## src/rtl/fwd_pkg.sv

```systemverilog
// -----------------------------------------------------------------------------
// fwd_pkg
// Shared definitions for the EX-stage forwarding / hazard unit.
//   - forwarding select encoding, expressed as functions of the number of
//     downstream stages so every instance agrees on the code layout:
//        0              : register file
//        1 .. NUM_STG   : ALU result of stage k (1 = youngest)
//        NUM_STG + 1    : load data of the last stage (WB)
//        NUM_STG + 2    : long-op (mul/div) result
//   - select width calculation
// -----------------------------------------------------------------------------
package fwd_pkg;

    localparam int FWD_RF = 0;

    function automatic int fwd_load(input int num_stg);
        return num_stg + 1;
    endfunction

    function automatic int fwd_long(input int num_stg);
        return num_stg + 2;
    endfunction

    function automatic int fwd_sel_w(input int num_stg);
        return $clog2(num_stg + 3);
    endfunction

endpackage

```

## src/rtl/long_scoreboard.sv

```systemverilog
// -----------------------------------------------------------------------------
// long_scoreboard
// Tracks the single fixed-latency long op (mul/div) in flight: busy flag,
// destination register, countdown, and the registered write-back strobe
// issued on the cycle after the result becomes valid.
//
// Ports:
//   clk, rst_n      clock / asynchronous active-low reset
//   issue           accept a new long op this cycle (already stall-qualified)
//   issue_addr      destination register of the op being issued
//   busy            long op in flight
//   ready           busy and countdown at zero: result valid this cycle
//   long_addr       destination of the op in flight
//   wb_en           write long result to the register file this cycle
//   wb_addr         destination for wb_en
//
// state | meaning
// ------+---------------------------------------------------------------
// IDLE  | no long op in flight
// BUSY  | long op in flight; cnt counts down to 0 (result valid at 0)
// -----------------------------------------------------------------------------
module long_scoreboard #(
    parameter int REG_AW   = 5,
    parameter int LONG_LAT = 4
) (
    input  logic              clk,
    input  logic              rst_n,
    input  logic              issue,
    input  logic [REG_AW-1:0] issue_addr,
    output logic              busy,
    output logic              ready,
    output logic [REG_AW-1:0] long_addr,
    output logic              wb_en,
    output logic [REG_AW-1:0] wb_addr
);

    localparam int CNT_W = $clog2(LONG_LAT);
    localparam logic [CNT_W-1:0] CNT_LOAD = CNT_W'(LONG_LAT - 1);

    localparam logic [0:0] ST_IDLE = 1'b0;
    localparam logic [0:0] ST_BUSY = 1'b1;

    logic [0:0]       state;
    logic [CNT_W-1:0] cnt;

    assign busy  = (state == ST_BUSY);
    assign ready = busy && (cnt == '0);

    always_ff @(posedge clk or negedge rst_n) begin
        if (!rst_n) begin
            state     <= ST_IDLE;
            cnt       <= '0;
            long_addr <= '0;
            wb_en     <= 1'b0;
            wb_addr   <= '0;
        end else begin
            wb_en <= 1'b0;
            if (state == ST_IDLE) begin
                if (issue) begin
                    state     <= ST_BUSY;
                    cnt       <= CNT_LOAD;
                    long_addr <= issue_addr;
                end
            end else begin
                // Countdown runs regardless of pipeline stall.
                if (cnt != '0) begin
                    cnt <= cnt - 1'b1;
                end else begin
                    wb_en   <= 1'b1;
                    wb_addr <= long_addr;
                    // A new op may issue on the result cycle (back-to-back);
                    // wb_addr already captured the retiring destination.
                    if (issue) begin
                        cnt       <= CNT_LOAD;
                        long_addr <= issue_addr;
                    end else begin
                        state <= ST_IDLE;
                    end
                end
            end
        end
    end

endmodule

```

## src/rtl/fwd_hazard_unit.sv

```systemverilog
// -----------------------------------------------------------------------------
// fwd_hazard_unit
// Operand forwarding and hazard detection for NUM_SRC EX-stage sources
// against NUM_STG downstream stages and one fixed-latency long-op unit.
//
// Ports:
//   clk, rst_n      clock / asynchronous active-low reset
//   ex_src_addr     EX source register addresses, source i at [i*REG_AW +: REG_AW]
//   ex_src_used     source i actually read by the EX instruction
//   ex_dst_addr     EX destination register
//   ex_reg_write    EX instruction writes a register
//   ex_long         EX instruction is a long op
//   stg_reg_write   stage k writes a register (bit k-1, stage 1 = youngest)
//   stg_mem_read    stage k holds a load
//   stg_wr_addr     stage k destination at [(k-1)*REG_AW +: REG_AW]
//   fwd_sel         per-source select, source i at [i*SEL_W +: SEL_W]
//   stall           hold IF/ID/EX, bubble into stage 1
//   long_busy       long op in flight
//   long_wb_en      write long result to register file this cycle
//   long_wb_addr    destination for long_wb_en
// -----------------------------------------------------------------------------
module fwd_hazard_unit
    import fwd_pkg::*;
#(
    parameter int REG_AW   = 5,
    parameter int NUM_SRC  = 3,
    parameter int NUM_STG  = 2,
    parameter int LONG_LAT = 4,
    parameter int SEL_W    = fwd_sel_w(NUM_STG)
) (
    input  logic                       clk,
    input  logic                       rst_n,
    input  logic [NUM_SRC*REG_AW-1:0]  ex_src_addr,
    input  logic [NUM_SRC-1:0]         ex_src_used,
    input  logic [REG_AW-1:0]          ex_dst_addr,
    input  logic                       ex_reg_write,
    input  logic                       ex_long,
    input  logic [NUM_STG-1:0]         stg_reg_write,
    input  logic [NUM_STG-1:0]         stg_mem_read,
    input  logic [NUM_STG*REG_AW-1:0]  stg_wr_addr,
    output logic [NUM_SRC*SEL_W-1:0]   fwd_sel,
    output logic                       stall,
    output logic                       long_busy,
    output logic                       long_wb_en,
    output logic [REG_AW-1:0]          long_wb_addr
);

    localparam logic [SEL_W-1:0] SEL_RF   = SEL_W'(FWD_RF);
    localparam logic [SEL_W-1:0] SEL_LOAD = SEL_W'(fwd_load(NUM_STG));
    localparam logic [SEL_W-1:0] SEL_LONG = SEL_W'(fwd_long(NUM_STG));

    logic                long_ready;
    logic [REG_AW-1:0]   long_addr;
    logic [NUM_SRC-1:0]  src_stall;
    logic                struct_stall;
    logic                waw_stall;
    logic                issue;

    // Per-source priority scan, youngest stage first.
    for (genvar i = 0; i < NUM_SRC; i++) begin : g_src
        logic [REG_AW-1:0] addr;
        logic [SEL_W-1:0]  sel;
        logic              hit;
        logic              src_stl;

        assign addr = ex_src_addr[i*REG_AW +: REG_AW];

        always_comb begin
            sel     = SEL_RF;
            src_stl = 1'b0;
            hit     = 1'b0;
            if (ex_src_used[i] && (addr != '0)) begin
                for (int k = 1; k <= NUM_STG; k++) begin
                    if (!hit && stg_reg_write[k-1] &&
                        (stg_wr_addr[(k-1)*REG_AW +: REG_AW] == addr)) begin
                        hit = 1'b1;
                        if (stg_mem_read[k-1]) begin
                            // Load data only exists once the load reaches WB.
                            if (k < NUM_STG) begin
                                src_stl = 1'b1;
                            end else begin
                                sel = SEL_LOAD;
                            end
                        end else begin
                            sel = SEL_W'(k);
                        end
                    end
                end
                // A younger pipeline writer shadows the long op's result.
                if (!hit && long_busy && (addr == long_addr)) begin
                    if (long_ready) begin
                        sel = SEL_LONG;
                    end else begin
                        src_stl = 1'b1;
                    end
                end
            end
        end

        assign fwd_sel[i*SEL_W +: SEL_W] = sel;
        assign src_stall[i]              = src_stl;
    end

    // Only one long op may be in flight; a new one may enter on the result cycle.
    assign struct_stall = ex_long && long_busy && !long_ready;
    // Keep a short op from writing the long op's destination before it retires.
    assign waw_stall    = ex_reg_write && long_busy && !long_ready &&
                          (ex_dst_addr == long_addr);

    assign stall = (|src_stall) || struct_stall || waw_stall;
    assign issue = ex_long && ex_reg_write && (ex_dst_addr != '0) && !stall;

    long_scoreboard #(
        .REG_AW   (REG_AW),
        .LONG_LAT (LONG_LAT)
    ) u_long_scoreboard (
        .clk        (clk),
        .rst_n      (rst_n),
        .issue      (issue),
        .issue_addr (ex_dst_addr),
        .busy       (long_busy),
        .ready      (long_ready),
        .long_addr  (long_addr),
        .wb_en      (long_wb_en),
        .wb_addr    (long_wb_addr)
    );

endmodule

```

## config.mk

```make
export PLATFORM = ihp-sg13g2
export DESIGN_NAME = fwd_hazard_unit
export DESIGN_NICKNAME = d
export VERILOG_FILES = /design/src/rtl/fwd_pkg.sv /design/src/rtl/long_scoreboard.sv /design/src/rtl/fwd_hazard_unit.sv
export SDC_FILE = /design/constraint.sdc
export NUM_CORES = 1
export LEC_CHECK = 0
export BUFFER_PORTS_ARGS = -buffer_cell sg13g2_buf_2
export CORE_MARGIN = 30
export CORE_UTILIZATION = 44
export DETAILED_ROUTE_END_ITERATION = 10
export PLACE_DENSITY = 0.72
export SLEW_MARGIN = 20
export SYNTH_ARGS = -nofsm -noshare
export SYNTH_HDL_FRONTEND = slang
export SYNTH_SLANG_ARGS = --single-unit
```

## constraint.sdc

```tcl
create_clock -name clk -period 1.72 [get_ports clk]
set_input_delay 0 -clock clk [delete_from_list [all_inputs] [get_ports clk]]
set_output_delay 0 -clock clk [all_outputs]
set_load 0.03 [all_outputs]
```

# Word-level counts from Yosys, hierarchy flattened
# Index checks and enable logic that the tools add are counted.
# classes
n_mux,53
reduce_logical,45
n_eq_ne,11
n_bitwise,1
add_sub_neg,1
# ops
operator,count
$eq 5x5->1,10
$mux 3,13
$mux 1,34
$logic_and 1x1->1,27
$reduce_bool 5->1,4
$mux 5,3
$logic_not 1->1,8
$mux 2,3
$reduce_or 3->1,1
$logic_not 2->1,1
$logic_or 1x1->1,2
$ne 2x2->1 const B,1
$reduce_and 2->1,1
$reduce_bool 2->1,1
$sub 2x1->2 const B,1
$not 1->1,1
# totals
reg_bits,14
inputBits,41
output_inout_bits,17
word_cells,116

# Longest topological paths before layout
# Gate-level depths: netlist (run 1).
# depth
word_depth,22
mapped_depth,7
ltp_nobuf,6

# Modules after synthesis
# Synthesis (run 1) repeated with hierarchy kept, for this count alone.
# unflattened
cells_unflattened,154
area_unflattened_um2,2409.4
# by_module_without_submodules
module,instances,area_each_um2,cells_per_inst
fwd_hazard_unit,1,1431.4,118
long_scoreboard,1,978.0,36

# Worst setup path after synthesis (run 1)
# Ideal clock, no wire load.
# synth_path
kind,flip-flop to flip-flop
start,register u_long_scoreboard.state (netlist: u_long_scoreboard.busy)
end,register u_long_scoreboard.long_addr[0]
setup_slack_ps,517
setup_ps,117
required_time_ps,1603
path_stages_with_launch,7
t_arrival_ps,1086
synth_period_minus_slack_ps,1203
path_cell_list,dfrbpq_1 > o21ai_1 > or4_1 > or4_1 > and4_1 > buf_8 > mux2_1
# synth_via
elab_chain_len,12
elab_cells_between_ends,31
cone_classes,eq/ne (1); mux (12); reduce/logical (18)
# synth_rtl
item,line,text
"start, declared",long_scoreboard.sv:43,logic [0:0] state;
"start signal, assigned",long_scoreboard.sv:51,state <= ST_IDLE;
"start signal, assigned",long_scoreboard.sv:60,state <= ST_BUSY;
"start signal, assigned",long_scoreboard.sv:77,state <= ST_IDLE;
"$logic_and 1x1->1, on equally long branches","long_scoreboard.sv:47, fwd_hazard_unit.sv:90",
$mux 1 / $logic_and 1x1->1 (equally long branches),"fwd_hazard_unit.sv:91, fwd_hazard_unit.sv:90",
$mux 1,fwd_hazard_unit.sv:90,if (!hit && long_busy && (addr == long_addr)) begin
$mux 1,fwd_hazard_unit.sv:72,if (ex_src_used[i] && (addr != '0)) begin
$reduce_or 3->1,fwd_hazard_unit.sv:110,assign stall = (|src_stall) || struct_stall || waw_stall;
$logic_or 1x1->1 (2 in a row),fwd_hazard_unit.sv:110,
$logic_not 1->1,fwd_hazard_unit.sv:111,assign issue = ex_long && ex_reg_write && (ex_dst_addr != '0) && !stall;
$logic_and 1x1->1,fwd_hazard_unit.sv:111,
$mux 5 (2 in a row),n/a,
$mux 5,long_scoreboard.sv:58,if (state == ST_IDLE) begin
"end signal, assigned",long_scoreboard.sv:62,long_addr <= issue_addr;
"end signal, assigned",long_scoreboard.sv:75,long_addr <= issue_addr;
"end, declared",long_scoreboard.sv:32,"output logic [REG_AW-1:0] long_addr,"
# Parallel ways exist; a longest one is shown, timed or not. The select of a mux whose other input is x is not followed.
# A chain may end at the register's enable or synchronous reset.

# Worst setup path after layout (run 1)
# layout_path
start,register u_long_scoreboard.long_addr[1]
end,output port stall
# layout_via
elab_chain_len,7
elab_cells_between_ends,17
cone_classes,eq/ne (4); mux (6); reduce/logical (7)
# layout_rtl
item,line,text
$eq 5x5->1,fwd_hazard_unit.sv:90,
$logic_and 1x1->1,fwd_hazard_unit.sv:90,
$mux 1,fwd_hazard_unit.sv:90,
$mux 1,fwd_hazard_unit.sv:72,
$reduce_or 3->1,fwd_hazard_unit.sv:110,
$logic_or 1x1->1,fwd_hazard_unit.sv:110,
$logic_or 1x1->1 (*),fwd_hazard_unit.sv:110,
"end, declared",fwd_hazard_unit.sv:42,"output logic stall,"
# Mark *: on every way between the ends. The rest lies on a longest branch, timed or not.

==> reports/qor.yml, run 1 <==
outcome: "complete, no violations"
use_metal3_pct: 7.146
taps: 0
die_y_um: 136.2
finalCriticalPeriod_ns: 1.413
fin_util_pct: 53.92
critical_path_depth: 7
place.port_buffers: 57
synth_area_per_cell_um2: 15.30
cts.sinks: 14
synth.top_cell.area_share_pct: 26.85
timing.final.crit_share_pct: 82.16
max_stage_delay_ns: 0.27
p_clk_share_pct: 8.7
path_buf_inv: 1
clk_latency_ns: 0.17
drc_errors: 0
crit_arrival_ns: 1.41
grt_usage_pct: 4.812
power_switching_mw: 0.4605
max_cap_violations: 0
fillerInstances: 355
grt_pass1_vias: 1364
area_growth_pct: 21.02
finalHoldViolations: 0
ctsResizeCount: 0
vias: 1366
yosysUniqueCellTypes: 30
end_kind: "output pin"
core_area_mm2: 0.005734
hp-class: "input pin to register"
r2r_slack_ns: 0.45
setup_viol: 0
cp_top_family: "simple AND/OR/NAND/NOR gates"
use_metal4_pct: 0.1272
internal_power_mw: 0.9926
h-tree-depth: 1
hold_slack_ns: 0.03516
maxSlewHeadroom_pct: 85.73
seqPwrFrac_pct: 52.0
dieArea_mm2: 0.01855
grt_max_degree: 9
synthTopCellsByCount: "42 x xor2_1, 14 x dfrbpq_1, 14 x nor4_1"
drt_iter0_drc: 94
dp.cells: 223
tns_ns: 0
finalPower_mw: 1.453
report.final.slew_viol_count: 0
ys_seq_area_share_pct: 26.85
diodes: 0
post_dp_cell_area_mm2: 0.003048
setup_ws_ns: 0.3068
postCtsHoldBufs: 0
min_path_cells: 2
dpl.hpwl_mm: 5.931
rsz0062_at_grt: "false"
synth_area_leaders: "dfrbpq_1 27%, xor2_1 24%, mux2_1 7.1%, nor4_1 6.0%, xnor2_1 5.1%"
rows: 20
clk_transition_reported_paths_ns: 0.04
use_metal2_pct: 12.64
yosys.area.top_type: "dfrbpq_1"
cellPowerDensity_mw_per_mm2: 470.1
max_freq_mhz: 707.6
grt_pass1_wl_mm: 9.676
critPathKind: "register to output pin"
vdd_ir_drop_max_uv: 1940
grt_busiest_layer: "Metal2"
viasPerCell: 6.044
ys.flop_type: "dfrbpq_1"
cp_common_cell: "nor4_1"
stdcell_area_mm2: 0.003092
syn_nets: 208
yosysMostFrequentCell: "xor2_1"
fin_skew_ns: 0.0006905
dpl_worst_slack_ns: 0.4549
r2r_cells: 6
antenna_found_initial: 0
cts_tree: "built"
drv_fanout: 0
pin_count: 58
start_kind: "register"
synth_cells: 167
fin_cells: 226
routedWlPerCell_um: 29.70
dieWidth_um: 136.2
swShare_pct: 31.69
clockBufferDepth: 2
cts_setup_buffers: 0
gp_congestion: 0.5513
worst_slew_pin_slew_ns: 0.3579
grt-ovfl-total: 0
root_buffer: "buf_4"
worstPathMaxFanout: 6
drive_gt1_share_pct: 30.09
dr.pass1.iters: 4
power.static_leakage_nw: 176.2
start_util_pct: 44.56
worstPathCellList: "xor2_1 -> nor4_1 -> nand3_1 -> nor4_1 -> o21ai_1 -> nand4_1 -> buf_2"
numCtsBuffers: 3
p_comb_share_pct: 39.3
syn_area_mm2: 0.002555
drtAntennaViolNets: 0
slowest_stage: "dfrbpq_1"
ys_ff_latch: 14
wl_mm: 6.712
yosys_warnings: 1
crit_required_ns: 1.72
fin_nets: 269
final timing paths:
path	start	end
max	u_long_scoreboard.long_addr[1]$_DFFE_PN0P_	stall
min	ex_dst_addr[2]	u_long_scoreboard.long_addr[2]$_DFFE_PN0P_
max reg2reg	u_long_scoreboard.long_addr[1]$_DFFE_PN0P_	u_long_scoreboard.long_addr[1]$_DFFE_PN0P_
min reg2reg	u_long_scoreboard.wb_addr[1]$_DFFE_PN0P_	u_long_scoreboard.wb_addr[1]$_DFFE_PN0P_
max in group asynchronous	rst_n	u_long_scoreboard.wb_en$_DFF_PN0_
min in group asynchronous	rst_n	u_long_scoreboard.long_addr[0]$_DFFE_PN0P_
metal layers:
metal,vias up,share of wire (%),wire length (um)
Metal5,-,0,0
Metal4,0,1.0,68
Metal3,18,42,2833
Metal2,626,57,3810
Metal1,722,-,-
cells by family after synthesis:
group	count (synthesis)	share of synthesized area [%]
and+or+nand+nor	70	28.27
xor gates and xnor gates	51	28.98
AOI/OAI and AO/OA	14	6.315
DFF	14	26.85
muxes	10	7.103
buffers and inverters	8	2.486
registers in the layout, indices dropped and copies added (netlist names):
name / count
u_long_scoreboard.busy: 1
u_long_scoreboard.cnt: 2
u_long_scoreboard.long_addr: 5
u_long_scoreboard.wb_addr: 5
u_long_scoreboard.wb_en: 1
power groups by stage:
stage          Sequential (mW)  Clock [mW]  Combinational, mW
3_5_place_dp             0.763           0              0.576
4_1_cts                  0.757       0.130              0.577
6_report                 0.755       0.126              0.572
2_1_floorplan            0.807           0              0.329
5_1_grt                  0.769       0.139              0.617
3_3_place_gp             0.755           0              0.571
layout by cell type, fill, tap and decap left out, drive strengths merged:
cell and count:
and2 9, dfrbpq 14, xnor2 9, nor4 18
o21ai 2, xor2 42, nand2b 1, nand4 2
a21oi 4, a22oi 4, nand3b 3, a221oi 3
nor2 5, nor2b 2, or2 3, inv 6
nand2 13, a21o 1, or4 2, nand3 5
and3 3, mux2 10, nor3 3, and4 1
buf 61
layout make-up:
type	count	area [um2]	share of cell area, %
clock buffer	3	43.55	1.408
inverter	6	32.66	1.056
multi-input combinational	145	1805	58.39
sequential	14	685.8	22.18
timing repair buffer	58	524.4	16.96
Power figures use the tool's default switching activity.
==> run 2: changes to the inputs <==
--- a/config.mk
+++ b/config.mk
@@ -9,7 +9,7 @@
 export CORE_MARGIN = 30
 export CORE_UTILIZATION = 44
 export DETAILED_ROUTE_END_ITERATION = 10
-export PLACE_DENSITY = 0.72
+export PLACE_DENSITY = 0.75
 export SLEW_MARGIN = 20
 export SYNTH_ARGS = -nofsm -noshare
 export SYNTH_HDL_FRONTEND = slang
==> constraint.sdc (replaced) <==
create_clock -name clk -period 1.2 [get_ports clk]
set_input_delay 0 -clock clk [delete_from_list [all_inputs] [get_ports clk]]
set_output_delay 0 -clock clk [all_outputs]
set_load 0.03 [all_outputs]
==> run 2 against run 1 <==
Compared with the run above:
- the flow now finishes with violations (negative setup slack)
- setup slack worse by 0.38 ns
- global-route usage is 0.45 points higher
- cell area grew 14%
- combinational power increased by 85%
- count of clock-buffer cells in the layout grew 1
- via count increased by 11%
==> reports/qor.yml, run 2 (synthesis gave the netlist of run 1 again) <==
outcome: "finished with violations"  # was complete, no violations
violations: "negative setup slack"
root_buffer: "buf_4"  # unchanged
final_common_cell: "buf_2"  # unchanged
crit_arrival_ns: 1.27  # was 1.41 ns
dpl.hpwl_mm: 6.290  # was 5.931 mm
max_cap_violations: 0  # unchanged
drv_fanout: 0  # unchanged
vias: 1511  # was 1366
setup_ws_ns: -0.07298  # was 0.3068 ns
clk_latency_ns: 0.18  # was 0.17 ns
cp_common_cell: "nor4_2"  # was nor4_1
start_util_pct: 44.56  # unchanged
fin_util_pct: 61.42  # was 53.92%
max_freq_mhz: 785.6
seq_area_um2: 696.7  # was 685.8 um2
grt_pass1_vias: 1626  # was 1364
fin_nets: 309  # was 269
drive_gt1_share_pct: 31.46  # was 30.09%
grt_usage_pct: 5.261  # was 4.812%
rsz0062_at_grt: "true"  # was false
viasPerCell: 5.659  # was 6.044
maxSlewHeadroom_pct: 91.38  # was 85.73%
r2r_cells: 8  # was 6
worstPathMaxFanout: 2  # was 6
die_y_um: 136.2  # unchanged
end_kind: "output pin"  # unchanged
worstPathCellList: "xor2_1 -> nor4_2 -> nand3_1 -> nor4_2 -> o21ai_1 -> nand4_1 -> buf_2"  # was xor2_1 -> nor4_1 -> nand3_1 -> nor4_1 -> o21ai_1 -> nand4_1 -> buf_2
drt_iter0_drc: 93  # was 94
final_cell_mix: "57 x buf_2, 42 x xor2_1, 38 x buf_1, 13 x nand2_1, 10 x mux2_1"  # was 57 x buf_2, 42 x xor2_1, 14 x nor4_1, 14 x dfrbpq_1, 13 x nand2_1
place.port_buffers: 57  # unchanged
cts_tree: "built"  # unchanged
routedWlPerCell_um: 27.25  # was 29.70 um
tns_ns: -0.4079  # was 0 ns
grt_max_degree: 9  # unchanged
finalCriticalPeriod_ns: 1.273
crit_required_ns: 1.20  # was 1.72 ns
dp.cells: 255  # was 223
vdd_ir_drop_max_uv: 4392  # was 1940 uV
start_kind: "register"  # unchanged
worst_slew_pin_slew_ns: 0.2161  # was 0.3579 ns
numCtsBuffers: 3  # unchanged
critPathKind: "register to output pin"  # unchanged
finalHoldViolations: 0  # unchanged
finalPower_mw: 2.305  # was 1.453 mW
rows: 20  # unchanged
fin_skew_ns: 0.003468  # was 0.0006905 ns
taps: 0  # unchanged
wl_mm: 7.276  # was 6.712 mm
grt_pass1_wl_mm: 10.68  # was 9.676 mm
setup_viol: 8  # was 0
fin_cells: 267  # was 226
hp-class: "input pin to register"  # unchanged
h-tree-depth: 1  # unchanged
grt-ovfl-total: 0  # unchanged
cts.sinks: 14  # unchanged
core_area_mm2: 0.005734  # unchanged
cellPowerDensity_mw_per_mm2: 654.4  # was 470.1 mW/mm2
slowest_stage: "dfrbpq_2"  # was dfrbpq_1
drtAntennaViolNets: 0  # unchanged
clockBufferDepth: 2  # unchanged
drc_errors: 0  # unchanged
gp_congestion: 0.5723  # was 0.5513
antenna_found_initial: 0  # unchanged
report.final.slew_viol_count: 0  # unchanged
pin_count: 58  # unchanged
clk_transition_reported_paths_ns: 0.05  # was 0.04 ns
max_stage_delay_ns: 0.21  # was 0.27 ns
min_path_cells: 2  # unchanged
multiInputGateArea_mm2: 0.001862  # was 0.001805 mm2
diodes: 0  # unchanged
timing.final.crit_share_pct: 106.1
dieWidth_um: 136.2  # unchanged
dr.pass1.iters: 4  # unchanged
post_dp_cell_area_mm2: 0.003302  # was 0.003048 mm2
top_regs: "u_long_scoreboard.long_addr x5, u_long_scoreboard.wb_addr x5, u_long_scoreboard.cnt x2"  # unchanged
power.static_leakage_nw: 157.3  # was 176.2 nW
dieArea_mm2: 0.01855  # unchanged
stdcell_area_mm2: 0.003522  # was 0.003092 mm2
area_growth_pct: 37.86  # was 21.02%
fillerInstances: 324  # was 355
==> run 2: cell types whose count changed in the layout (fill, tap and decap cells not counted), sizes merged <==
| cell | delta |
|---|---|
| buf | +41 |
==> run 2: metal layers <==
layer	up-vias	routed length (um)	share of wire (%)	GRT usage (%)
Metal5	-	0	0	0
Metal4	0	30	0.41	0
Metal3	20	3335	46	8.668
Metal2	689	3910	54	12.85
Metal1	802	-	-	-
==> run 2: repair_timing <==
action | in CTS | in global routing
pin swaps | 8 | 9
setup buffers | 6 | 3
endpoints found under the setup margin | 8 | 9
resized for setup | 15 | 2
hold buffers | 0 | 0
==> run 2: worst paths after layout <==
check                                                           start                                          to  slack, ns
max                        u_long_scoreboard.long_addr[0]$_DFFE_PN0P_                                       stall      -0.07
min reg2reg                  u_long_scoreboard.wb_addr[0]$_DFFE_PN0P_    u_long_scoreboard.wb_addr[0]$_DFFE_PN0P_       0.32
min                                                    ex_dst_addr[2]  u_long_scoreboard.long_addr[2]$_DFFE_PN0P_       0.03
min in group asynchronous                                       rst_n  u_long_scoreboard.long_addr[0]$_DFFE_PN0P_       0.06
max in group asynchronous                                       rst_n           u_long_scoreboard.wb_en$_DFF_PN0_       0.85
max reg2reg                u_long_scoreboard.long_addr[3]$_DFFE_PN0P_  u_long_scoreboard.long_addr[1]$_DFFE_PN0P_      -0.06
==> run 2: layout make-up <==
type	count	share of cell area, %
clock buffers	4	1.443
inverters	6	0.9274
multi-input cells	145	52.86
flip-flops and latches	14	19.78
repair buffers	98	24.99
==> run 2: critical path, delay by kind of cell (launching register included) <==
family          cells  cell delay [ns]
simple gates        4             0.54
flops               1             0.21
buf+inv             1             0.13
xor+xnor            1             0.11
compound gates      1             0.10
==> run 2: power breakdown <==
group,internal (mW),switching (mW)
Combinational,0.518,0.541
Sequential,0.938,0.111
Clock,0.102,0.0951
Total,1.56,0.747
==> run 2: per-stage QoR <==
| step | hold slack (ns) | worst slack, ns |
|---|---|---|
| global placement | 0.2140 | -0.009808 |
| finish | 0.03260 | -0.07298 |
| CTS | 0.02722 | -0.1139 |
| global route | 0.01848 | -0.1508 |
| detailed placement | 0.2227 | -0.05112 |
| floorplan | 0.09701 | 0.01828 |
